===== src/rtl/idli_mem_arb_m.sv =====
// idli_mem_arb_m: shares the single SQI engine between the sequential fetch
// stream and one-word load/store accesses, resuming fetch where it stopped.
module idli_mem_arb_m #(
  parameter int                ADDR_W   = 16,
  parameter logic [ADDR_W-1:0] RESET_PC = '0
) (
  input  logic              i_arb_gck,
  input  logic              i_arb_rst_n,
  input  logic              i_arb_fetch_req,
  output logic              o_arb_fetch_gnt,
  input  logic              i_arb_redirect,
  input  logic [ADDR_W-1:0] i_arb_redirect_addr,
  input  logic              i_arb_ldst_req,
  input  logic              i_arb_ldst_wr,
  input  logic [ADDR_W-1:0] i_arb_ldst_addr,
  output logic              o_arb_ldst_gnt,
  output logic              o_arb_ldst_done,
  output logic              o_arb_eng_start,
  output logic              o_arb_eng_wr,
  output logic [ADDR_W-1:0] o_arb_eng_addr,
  output logic              o_arb_eng_stop,
  input  logic              i_arb_eng_busy,
  input  logic              i_arb_eng_beat
);

  localparam logic [2:0] S_IDLE    = 3'd0;
  localparam logic [2:0] S_F_START = 3'd1;
  localparam logic [2:0] S_F_RUN   = 3'd2;
  localparam logic [2:0] S_F_STOP  = 3'd3;
  localparam logic [2:0] S_D_START = 3'd4;
  localparam logic [2:0] S_D_RUN   = 3'd5;
  localparam logic [2:0] S_D_STOP  = 3'd6;

  logic [2:0]        state;
  logic [2:0]        state_nxt;
  logic [ADDR_W-1:0] fetch_cnt;
  logic [ADDR_W-1:0] fetch_cnt_nxt;
  logic              fetch_owed;
  logic              start_f;
  logic              start_d;
  logic              stop_entry;

  // fetch_owed lets fetch win the next idle slot after a data word, so a
  // held data request cannot starve the instruction stream
  always_comb begin
    state_nxt = state;
    case (state)
      S_IDLE: begin
        if (!i_arb_eng_busy) begin
          if (i_arb_ldst_req && !(fetch_owed && i_arb_fetch_req)) begin
            state_nxt = S_D_START;
          end else if (i_arb_fetch_req) begin
            state_nxt = S_F_START;
          end
        end
      end
      S_F_START: state_nxt = S_F_RUN;
      S_F_RUN: begin
        if (i_arb_redirect) begin
          state_nxt = S_F_STOP;
        end else if (i_arb_eng_beat && (i_arb_ldst_req || !i_arb_fetch_req)) begin
          state_nxt = S_F_STOP;
        end
      end
      S_F_STOP, S_D_STOP: begin
        if (!i_arb_eng_busy) begin
          state_nxt = S_IDLE;
        end
      end
      S_D_START: state_nxt = S_D_RUN;
      S_D_RUN: begin
        if (i_arb_eng_beat) begin
          state_nxt = S_D_STOP;
        end
      end
      default: state_nxt = S_IDLE;
    endcase
  end

  // Redirect overrides a same-cycle beat; only beats inside the fetch stream advance
  always_comb begin
    fetch_cnt_nxt = fetch_cnt;
    if (i_arb_redirect) begin
      fetch_cnt_nxt = i_arb_redirect_addr;
    end else if ((state == S_F_RUN) && i_arb_eng_beat) begin
      fetch_cnt_nxt = fetch_cnt + 1'b1;
    end
  end

  assign start_f    = (state == S_IDLE) && (state_nxt == S_F_START);
  assign start_d    = (state == S_IDLE) && (state_nxt == S_D_START);
  assign stop_entry = ((state_nxt == S_F_STOP) || (state_nxt == S_D_STOP)) &&
                      (state != state_nxt);

  always_ff @(posedge i_arb_gck or negedge i_arb_rst_n) begin
    if (!i_arb_rst_n) begin
      state           <= S_IDLE;
      fetch_cnt       <= RESET_PC;
      fetch_owed      <= 1'b0;
      o_arb_fetch_gnt <= 1'b0;
      o_arb_ldst_gnt  <= 1'b0;
      o_arb_ldst_done <= 1'b0;
      o_arb_eng_start <= 1'b0;
      o_arb_eng_wr    <= 1'b0;
      o_arb_eng_addr  <= '0;
      o_arb_eng_stop  <= 1'b0;
    end else begin
      state           <= state_nxt;
      fetch_cnt       <= fetch_cnt_nxt;
      o_arb_eng_start <= start_f || start_d;
      o_arb_ldst_gnt  <= start_d;
      o_arb_eng_stop  <= stop_entry;
      o_arb_fetch_gnt <= (state_nxt == S_F_RUN);
      o_arb_ldst_done <= (state == S_D_RUN) && i_arb_eng_beat;
      if (start_f) begin
        o_arb_eng_wr   <= 1'b0;
        o_arb_eng_addr <= fetch_cnt_nxt;
      end else if (start_d) begin
        o_arb_eng_wr   <= i_arb_ldst_wr;
        o_arb_eng_addr <= i_arb_ldst_addr;
      end
      if (state == S_F_START) begin
        fetch_owed <= 1'b0;
      end else if ((state == S_D_RUN) && i_arb_eng_beat) begin
        fetch_owed <= 1'b1;
      end
    end
  end

endmodule


===== config.mk =====
export PLATFORM = asap7
export DESIGN_NAME = idli_mem_arb_m
export DESIGN_NICKNAME = d
export VERILOG_FILES = /design/src/rtl/idli_mem_arb_m.sv
export SDC_FILE = /design/constraint.sdc
export NUM_CORES = 1
export LEC_CHECK = 0
export BUFFER_PORTS_ARGS = -buffer_cell BUFx2_ASAP7_75t_R
export CORE_ASPECT_RATIO = 0.9
export CORE_MARGIN = 1
export CORE_UTILIZATION = 30
export CORNER = TC
export DETAILED_ROUTE_END_ITERATION = 8
export PLACE_DENSITY = 0.65
export SYNTH_ARGS = -nofsm -noshare
export SYNTH_HDL_FRONTEND = slang
export SYNTH_SLANG_ARGS = --single-unit

===== constraint.sdc =====
# times in ps, capacitances in fF
create_clock -name i_arb_gck -period 300 [get_ports i_arb_gck]
set_input_delay 30 -clock i_arb_gck [delete_from_list [all_inputs] [get_ports i_arb_gck]]
set_output_delay 30 -clock i_arb_gck [all_outputs]
set_load 0.5 [all_outputs]

==> results of run 1 <==
-- Yosys cell counts (all sizes together) (6+ instances only) --
library cell	instances	area (µm²)
AND2	19	1.66
AO221	6	0.875
INV	40	1.81
OR4	7	0.729
AO21	21	1.85
AO32	14	1.63
XNOR2	6	1.01
NOR2	7	0.612
DFFASRHQN	42	15.9
BUF	15	1.34
AND3	8	0.714
OR3	14	1.22
-- timing repair --
item,4_1_cts,5_1_grt
endpoints found under the hold margin,4,0
hold buffers,4,0
setup buffers,0,3
endpoints found under the setup margin,0,9
resized for setup,0,1
-- registers in the layout, summed over array words and instances (netlist names) --
| register | cells |
|---|---|
| o_arb_ldst_done | 1 |
| o_arb_ldst_gnt | 1 |
| o_arb_eng_start | 1 |
| fetch_cnt | 16 |
| fetch_owed | 1 |
| o_arb_fetch_gnt | 1 |
| o_arb_eng_addr | 16 |
| o_arb_eng_stop | 1 |
| state | 3 |
| o_arb_eng_wr | 1 |
-- power breakdown --
part	total, mW	switching [mW]	internal (mW)
registers	0.237	0.0241	0.213
clock network	0.0877	0.0509	0.0369
logic	0.304	0.143	0.160
-- path summary, 6_finish.rpt --
path	start	depth (start not counted)	endpoint
worst min register to register	o_arb_eng_wr$_DFFE_PN0P_	2	o_arb_eng_wr$_DFFE_PN0P_
min in group i_arb_gck	i_arb_redirect_addr[4]	2	fetch_cnt[4]$_DFF_PN0_
worst max-delay path	state[0]$_DFF_PN0_	5	fetch_cnt[10]$_DFF_PN0_
worst min-delay path	i_arb_rst_n	1	o_arb_fetch_gnt$_DFF_PN0_
worst max register to register	state[0]$_DFF_PN0_	5	fetch_cnt[10]$_DFF_PN0_
max in group asynchronous	i_arb_rst_n	1	o_arb_eng_addr[2]$_DFFE_PN0P_
-- layout make-up --
class | instances | area (µm²)
clock buffer | 7 | 0.656
fill | 582 | 68.4
inverter | 40 | 1.81
multi-input combinational | 145 | 15.7
sequential | 42 | 15.9
tap | 74 | 2.16
tie | 42 | 1.84
timing repair buffer | 82 | 6.28
-- worst max-delay path, cell delays in order, from the launching register on --
cell and delay [ps]:
DFFASRHQNx1 74, INVx5 10, OR5x2 79, OR5x1 56, XOR2x2 35, AO21x1 18
-- through the flow --
| stage | setup TNS (ps) | utilization [%] | hold slack (ps) | total power, mW |
|---|---|---|---|---|
| final | 0 | 39.3 | -5.29 | 0.628 |
| after floorplan | 0 | - | 8.84 | 0.459 |
| after global routing | -0.415 | 39.3 | 0.813 | 0.654 |
| after detailed placement | 0 | 38.3 | 57.2 | 0.539 |
| after CTS | 0 | 39.1 | 1.08 | 0.626 |
| after global placement | 0 | 38.3 | 56.9 | 0.536 |
-- routing by layer --
layer / track usage (%) / vias to the layer above / routed length, µm
M1: - / 1027 / -
M2: 14.0 / 1480 / 309
M3: 11.8 / 202 / 373
M4: 1.85 / 48 / 78
M5: 2.60 / 0 / 44
M6: 0 / 0 / 0
M7: 0 / - / 0
-- kinds of logic after synthesis --
kind of cell / Yosys count / share of synthesized area, %
AND/OR/NAND/NOR: 74 / 19.9
AO/OA/AOI/OAI: 59 / 19.5
buffers and inverters: 55 / 9.05
flip-flops: 42 / 45.8
XOR/XNOR: 11 / 5.20
adder cells (fa/ha/maj): 1 / 0.419
other: 1 / 0.126
==> results.yml, run 1 <==
run_status:
  outcome: "finished with violations"
  failed_checks: "negative hold slack"
sta:
  worstMarginPinSlew_ps: 208
  hold_violations: 4
  rsz0062_at_grt: "true"
  setup_viol_count_final: 0
  finalWorstPathRequiredPeriod_ps: 294
  max_freq_mhz: 3400
  report.final.slew_viol_count: 0
  skew_ps: 3.36
  relSlewSlack_pct: 35.1
  post-route-period-util_pct: 97.9
  hold_slack_ps: -5.29
  fin_ws_ps: 6.19
yosys:
  ys_seq_elements: 42
  mappedNetlistArea_um2: 34.8
  ys.flop_type: "DFFASRHQNx1"
  avgSynthCellArea_um2: 0.143
  async_reset_ff_share_pct: 100
  ys_types: 37
  synth_cells: 243
  ys_warn_count: 1
  seq_area_frac_synth_pct: 45.8
placement:
  postPlaceCellArea_um2: 43.1
  numPlacedInstances: 418
  dp_slack_ps: 3.41
  dp.final_hpwl_um: 606
  io_buffers: 61
  place_congestion: 0.524
route:
  routedWlPerCell_um: 1.86
  drtIter0Drc: 108
  via_count: 2757
  drcViolationCount: 0
  drt.antenna.violating_nets: 0
  avgViaCountPerCell: 6.38
  firstDrtPassIters: 4
  routed_wl_um: 805
clocking:
  cts_htree_levels: 2
  clock_sinks: 42
  clk_path_buf_depth: 2
  numCtsBuffers: 5
  cts_tree: "built"
  cts.reportedPaths.clkPinSlew_ps: 23
  cts-root-buf: "BUFx4"
  clock_latency_ps: 56
floorplan:
  ios: 62
  start_util_pct: 30.9
  die_width_um: 13.4
  die_y_um: 12.2
  dieArea_um2: 163
  num_rows: 37
  core_area_um2: 113
setup_path:
  endpoint_kind: "register"
  criticalPathCategory: "register to register"
  rrSetupSlack_ps: 6
  cp_max_fo: 13
  cp-start-kind: "register"
  arrival_ps: 334
  required_ps: 340
cells_and_area:
  antenna_cells: 0
  finalNonFillerCells: 432
  fin_nets: 398
  synthToLayoutAreaGrowth_pct: 27.5
  fin_area_um2: 44.4
  mostFrequentLayoutCell: "BUFx2"
  final_cell_mix: "67 x BUFx2, 42 x DFFASRHQNx1, 42 x TIEHIx1"
  drive_gt1_share_pct: 40.2
global_routing:
  grt_pass1_vias: 2587
  gr-usage-all-layers_pct: 6.15
  gr-total-overflow: 0
  grt_max_degree: 43
  grt_pass1_wl_um: 1260
power:
  leakagePower_nw: 29.2
  power.density_mw_per_mm2: 14200
  peakVddDrop_v: 0.00574
run:
  max_cap_viol_count: 0
min_path:
  hold_path.class: "primary input to asynchronous set/reset pin"
Note: power is estimated with default switching activity, not from simulation.
==> run 2, diff against run 1 <==
--- a/config.mk
+++ b/config.mk
@@ -12,6 +12,8 @@
 export CORNER = TC
 export DETAILED_ROUTE_END_ITERATION = 8
 export PLACE_DENSITY = 0.65
+export REMOVE_ABC_BUFFERS = 1
+export SKIP_LAST_GASP = 1
 export SYNTH_ARGS = -nofsm -noshare
 export SYNTH_HDL_FRONTEND = slang
 export SYNTH_SLANG_ARGS = --single-unit
==> results.yml, run 2 (same netlist as run 1, synthesis figures left out) <==
run_status:
  outcome: "finished with violations"
  failed_checks: "negative hold slack"
cells_and_area:
  top_regs: "fetch_cnt (16), o_arb_eng_addr (16), state (3)"
  fin_nets: 397
  drive_gt1_share_pct: 39.9
  antenna_cells: 0
  utilization_pct: 39.5
  mostFrequentLayoutCell: "BUFx2"
  final_cell_mix: "66 x BUFx2, 42 x DFFASRHQNx1, 42 x TIEHIx1"
  finalNonFillerCells: 432
  synthToLayoutAreaGrowth_pct: 28.1
route:
  via_count: 2687
  routed_wl_um: 786
  drt.antenna.violating_nets: 0
  drtIter0Drc: 47
  firstDrtPassIters: 4
  routedWlPerCell_um: 1.82
  avgViaCountPerCell: 6.22
  drcViolationCount: 0
sta:
  fin_setup_tns_ps: 0
  relSlewSlack_pct: 38.3
  finalWorstPathRequiredPeriod_ps: 292
  skew_ps: 4.39
  rsz0062_at_grt: "false"
  hold_violations: 1
  report.final.slew_viol_count: 0
  worstMarginPinSlew_ps: 197
  post-route-period-util_pct: 97.4
  setup_viol_count_final: 0
  hold_slack_ps: -1.19
  max_freq_mhz: 3420
floorplan:
  die_y_um: 12.2
  num_rows: 37
  core_area_um2: 113
  ios: 62
  start_util_pct: 30.9
  die_width_um: 13.4
  dieArea_um2: 163
setup_path:
  required_ps: 340
  cp-start-kind: "register"
  endpoint_kind: "register"
  r2r_cells: 5
  arrival_ps: 332
  r2r-start: "fetch_cnt[3]$_DFF_PN0_"
  rrSetupSlack_ps: 8
  criticalPathCategory: "register to register"
  cp_slowest_stage_delay_ps: 64
  regToRegEndpoint: "o_arb_eng_addr[9]$_DFFE_PN0P_"
  worst_path_most_repeated_cell: "OR4x1"
  crit_chain: "OR4x1 > OR3x1 > OR4x1 > XOR2x2 > AO221x1"
  cp_max_fo: 10
  critPathSlowestCell: "DFFASRHQNx1"
placement:
  place_congestion: 0.538
  io_buffers: 61
  dp.final_hpwl_um: 584
  numPlacedInstances: 418
clocking:
  cts_htree_levels: 2
  clk_path_buf_depth: 2
  clock_latency_ps: 58
  cts_tree: "built"
  cts.reportedPaths.clkPinSlew_ps: 28
  numCtsBuffers: 5
  cts-root-buf: "BUFx4"
  clock_sinks: 42
power:
  fin_total_pwr_mw: 0.648
  peakVddDrop_v: 0.00544
  swShare_pct: 33.8
  internal_power_mw: 0.428
  leakagePower_nw: 29.3
  seq_power_share_pct: 36.7
  pwr-share-clk_pct: 17.8
  combinationalPowerShare_pct: 45.5
  power_switching_mw: 0.219
  power.density_mw_per_mm2: 14500
global_routing:
  grt_pass1_vias: 2513
  gr-total-overflow: 0
  gr-usage-all-layers_pct: 5.87
  grt_max_degree: 43
  grt_pass1_wl_um: 1220
run:
  max_cap_viol_count: 0
min_path:
  hold_path.class: "primary input to asynchronous set/reset pin"
## run 2: cell count changes in the layout (fill, tap and decap cells not counted), sizes merged
cell,delta
INV,+1
BUF,-1
## run 2: final cells by class
type / instances / area (µm²)
Fill cell: 613 / 68.2
Multi-Input combinational cell: 145 / 15.7
Timing Repair Buffer: 81 / 6.18
Inverter: 40 / 1.81
Clock buffer: 7 / 0.919
Tap cell: 74 / 2.16
Clock inverter: 1 / 0.0729
Sequential cell: 42 / 15.9
Tie cell: 42 / 1.84
## run 2: power by group through the flow
| stage | Combinational [mW] | Clock [mW] | Sequential (mW) |
|---|---|---|---|
| 2_1_floorplan | 0.191 | 0 | 0.248 |
| 3_3_place_gp | 0.289 | 0 | 0.243 |
| 3_5_place_dp | 0.292 | 0 | 0.243 |
| 4_1_cts | 0.294 | 0.117 | 0.238 |
| 5_1_grt | 0.313 | 0.122 | 0.240 |
| 6_report | 0.295 | 0.115 | 0.238 |
## run 2: stage by stage
stage               setup WS [ps]  area (µm²)
CTS                          3.26        44.4
floorplan                   -21.5        35.2
detailed placement           5.91        43.1
global route                 2.50        44.6
global placement             6.05        43.1
finish                       7.69        44.6
## run 2: layer usage
layer | global-route usage, % | vias up | routed length [µm]
M5 | 1.53 | 0 | 31
M6 | 0 | 0 | 0
M3 | 11.0 | 169 | 354
M4 | 2.27 | 31 | 76
M7 | 0 | - | 0
M2 | 14.1 | 1461 | 323
M1 | - | 1026 | -
## run 2: worst max-delay path by stage
stage	from	end	slack, ps	depth (start not counted)
2_1_floorplan	state[2]$_DFF_PN0_	o_arb_eng_stop$_DFF_PN0_	-22	5
3_3_place_gp	state[2]$_DFF_PN0_	o_arb_eng_addr[3]$_DFFE_PN0P_	6	6
3_5_place_dp	state[2]$_DFF_PN0_	o_arb_eng_addr[2]$_DFFE_PN0P_	6	6
4_1_cts	state[2]$_DFF_PN0_	o_arb_eng_addr[2]$_DFFE_PN0P_	3	6
5_1_grt	fetch_cnt[4]$_DFF_PN0_	o_arb_eng_addr[9]$_DFFE_PN0P_	3	5
6_report	fetch_cnt[3]$_DFF_PN0_	o_arb_eng_addr[9]$_DFFE_PN0P_	8	5
## run 2: worst max-delay path, delay by kind of cell, from the launching register on
kind | cells | cell delay [ps]
AOI/OAI and AO/OA | 1 | 25
xor gates and xnor gates | 1 | 37
and+or+nand+nor | 3 | 146
DFF | 1 | 64
## run 2: what timing repair did
action                                 in CTS  in global routing
gates resized for setup                     0                  0
hold buffers                                5                  0
endpoints found under the hold margin       5                  0
setup endpoints to repair                   0                 11
setup buffers                               0                  1
==> run 3, diff against run 2 <==
--- a/config.mk
+++ b/config.mk
@@ -8,10 +8,10 @@
 export BUFFER_PORTS_ARGS = -buffer_cell BUFx2_ASAP7_75t_R
 export CORE_ASPECT_RATIO = 0.9
 export CORE_MARGIN = 1
-export CORE_UTILIZATION = 30
+export CORE_UTILIZATION = 50
 export CORNER = TC
 export DETAILED_ROUTE_END_ITERATION = 8
-export PLACE_DENSITY = 0.65
+export PLACE_DENSITY = 0.84
 export REMOVE_ABC_BUFFERS = 1
 export SKIP_LAST_GASP = 1
 export SYNTH_ARGS = -nofsm -noshare
==> results.yml, run 3 (same netlist as run 1, synthesis figures left out) <==
route:
  avgViaCountPerCell: 6.45
  drtIter0Drc: 56
  firstDrtPassIters: 4
  routedWlPerCell_um: 1.70
  drcViolationCount: 0
  drt.antenna.violating_nets: 0
  via_count: 2697
  routed_wl_um: 711
cells_and_area:
  seq_area_um2: 15.9
  finalNonFillerCells: 418
  fin_nets: 400
  fill_cells: 390
  top_regs: "fetch_cnt (16), o_arb_eng_addr (16), state (3)"
  synthToLayoutAreaGrowth_pct: 26.1
  final_cell_mix: "75 x BUFx2, 42 x DFFASRHQNx1, 42 x TIEHIx1"
  multi_input_area_um2: 15.7
  mostFrequentLayoutCell: "BUFx2"
  drive_gt1_share_pct: 40.6
  antenna_cells: 0
floorplan:
  dieArea_um2: 107
  core_area_um2: 68.5
  die_y_um: 9.91
  ios: 62
  num_rows: 29
  die_width_um: 10.8
  start_util_pct: 50.8
clocking:
  clk_path_buf_depth: 2
  clock_sinks: 42
  clock_latency_ps: 54
  cts_tree: "built"
  cts.reportedPaths.clkPinSlew_ps: 37
  cts_htree_levels: 2
  cts-root-buf: "BUFx2"
  numCtsBuffers: 5
sta:
  post-route-period-util_pct: 96.8
  max_freq_mhz: 3440
  report.final.slew_viol_count: 0
  relSlewSlack_pct: 39.2
  setup_viol_count_final: 0
  skew_ps: 5.46
  rsz0062_at_grt: "false"
  hold_violations: 0
  finalWorstPathRequiredPeriod_ps: 290
  worstMarginPinSlew_ps: 195
power:
  power_switching_mw: 0.213
  seq_power_share_pct: 39.4
  swShare_pct: 35.1
  peakVddDrop_v: 0.00309
  leakagePower_nw: 28.9
  power.density_mw_per_mm2: 13800
  pwr-share-clk_pct: 12.2
  internal_power_mw: 0.393
  combinationalPowerShare_pct: 48.4
  fin_total_pwr_mw: 0.606
run_status:
  outcome: "finished clean"
setup_path:
  startpoint: "fetch_cnt[3]$_DFF_PN0_"
  criticalPathCategory: "register to register"
  arrival_ps: 329
  cp_max_fo: 10
  r2r-start: "fetch_cnt[3]$_DFF_PN0_"
  endpoint_kind: "register"
  required_ps: 339
  cp-start-kind: "register"
global_routing:
  gr-total-overflow: 0
  grt_pass1_vias: 2685
  grt_max_degree: 43
  grt_pass1_wl_um: 1190
  gr-usage-all-layers_pct: 8.68
placement:
  dp.final_hpwl_um: 544
  place_congestion: 0.598
  io_buffers: 61
  numPlacedInstances: 402
run:
  max_cap_viol_count: 0
min_path:
  hold_path.class: "primary input to asynchronous set/reset pin"
-- run 3: final cells by class --
class | count | share of cell area (%)
Tie cell | 42 | 4.19
Tap cell | 58 | 3.86
Inverter | 40 | 4.12
Clock buffer | 7 | 1.16
Timing Repair Buffer | 84 | 14.6
Multi-Input combinational cell | 145 | 35.8
Sequential cell | 42 | 36.3
-- run 3: path summary, 6_finish.rpt --
path / to / slack [ps] / cells after the start
setup / recovery: fetch_cnt[10]$_DFF_PN0_ / 10 / 5
min in group i_arb_gck: fetch_cnt[2]$_DFF_PN0_ / 6 / 3
setup reg to reg: fetch_cnt[10]$_DFF_PN0_ / 10 / 5
hold reg to reg: o_arb_eng_wr$_DFFE_PN0P_ / 66 / 2
max in group asynchronous: fetch_owed$_DFFE_PN0P_ / 250 / 1
hold / removal: fetch_cnt[8]$_DFF_PN0_ / 2 / 1
-- run 3: metal layers --
metal | vias to the layer above | part of all wire [%] | wire [µm] | global-route usage [%]
M7 | - | 0 | 0 | 0
M6 | 0 | 0 | 0 | 0
M5 | 0 | 4.4 | 31 | 2.79
M4 | 43 | 12 | 87 | 3.07
M3 | 200 | 50 | 356 | 17.7
M2 | 1423 | 33 | 236 | 19.0
M1 | 1031 | - | - | -
-- run 3: critical path, cell delays in order (launching register included) --
cell         delay (ps)
DFFASRHQNx1          70
OR4x1                46
OR3x2                52
OR5x1                53
XOR2x2               35
AO21x1               19
-- run 3: through the flow --
step / utilization, % / hold WS (ps) / area (µm²) / setup WS (ps) / setup TNS, ps
3_3_place_gp: 62.3 / 57.4 / 42.7 / 10.1 / 0
5_1_grt: 64.0 / 2.28 / 43.9 / 3.62 / 0
4_1_cts: 63.9 / 2.20 / 43.8 / 5.79 / 0
3_5_place_dp: 62.3 / 57.5 / 42.7 / 5.40 / 0
2_1_floorplan: - / 8.84 / 35.2 / -21.5 / -91.4
6_report: 64.0 / 2.00 / 43.9 / 9.50 / 0
-- run 3: repair_timing --
action | 4_1_cts | 5_1_grt
setup endpoints to repair | 2 | 2
hold buffers | 6 | 1
resized for setup | 0 | 1
setup buffers | 2 | 0
pin swaps | 0 | 0
endpoints found under the hold margin | 6 | 1
cloned | 0 | 0
-- run 3: power by group through the flow --
stage / logic (mW) / clock network, mW / registers (mW)
2_1_floorplan: 0.191 / 0 / 0.248
3_3_place_gp: 0.285 / 0 / 0.243
3_5_place_dp: 0.289 / 0 / 0.244
4_1_cts: 0.294 / 0.0739 / 0.239
5_1_grt: 0.309 / 0.0786 / 0.242
6_report: 0.294 / 0.0737 / 0.239
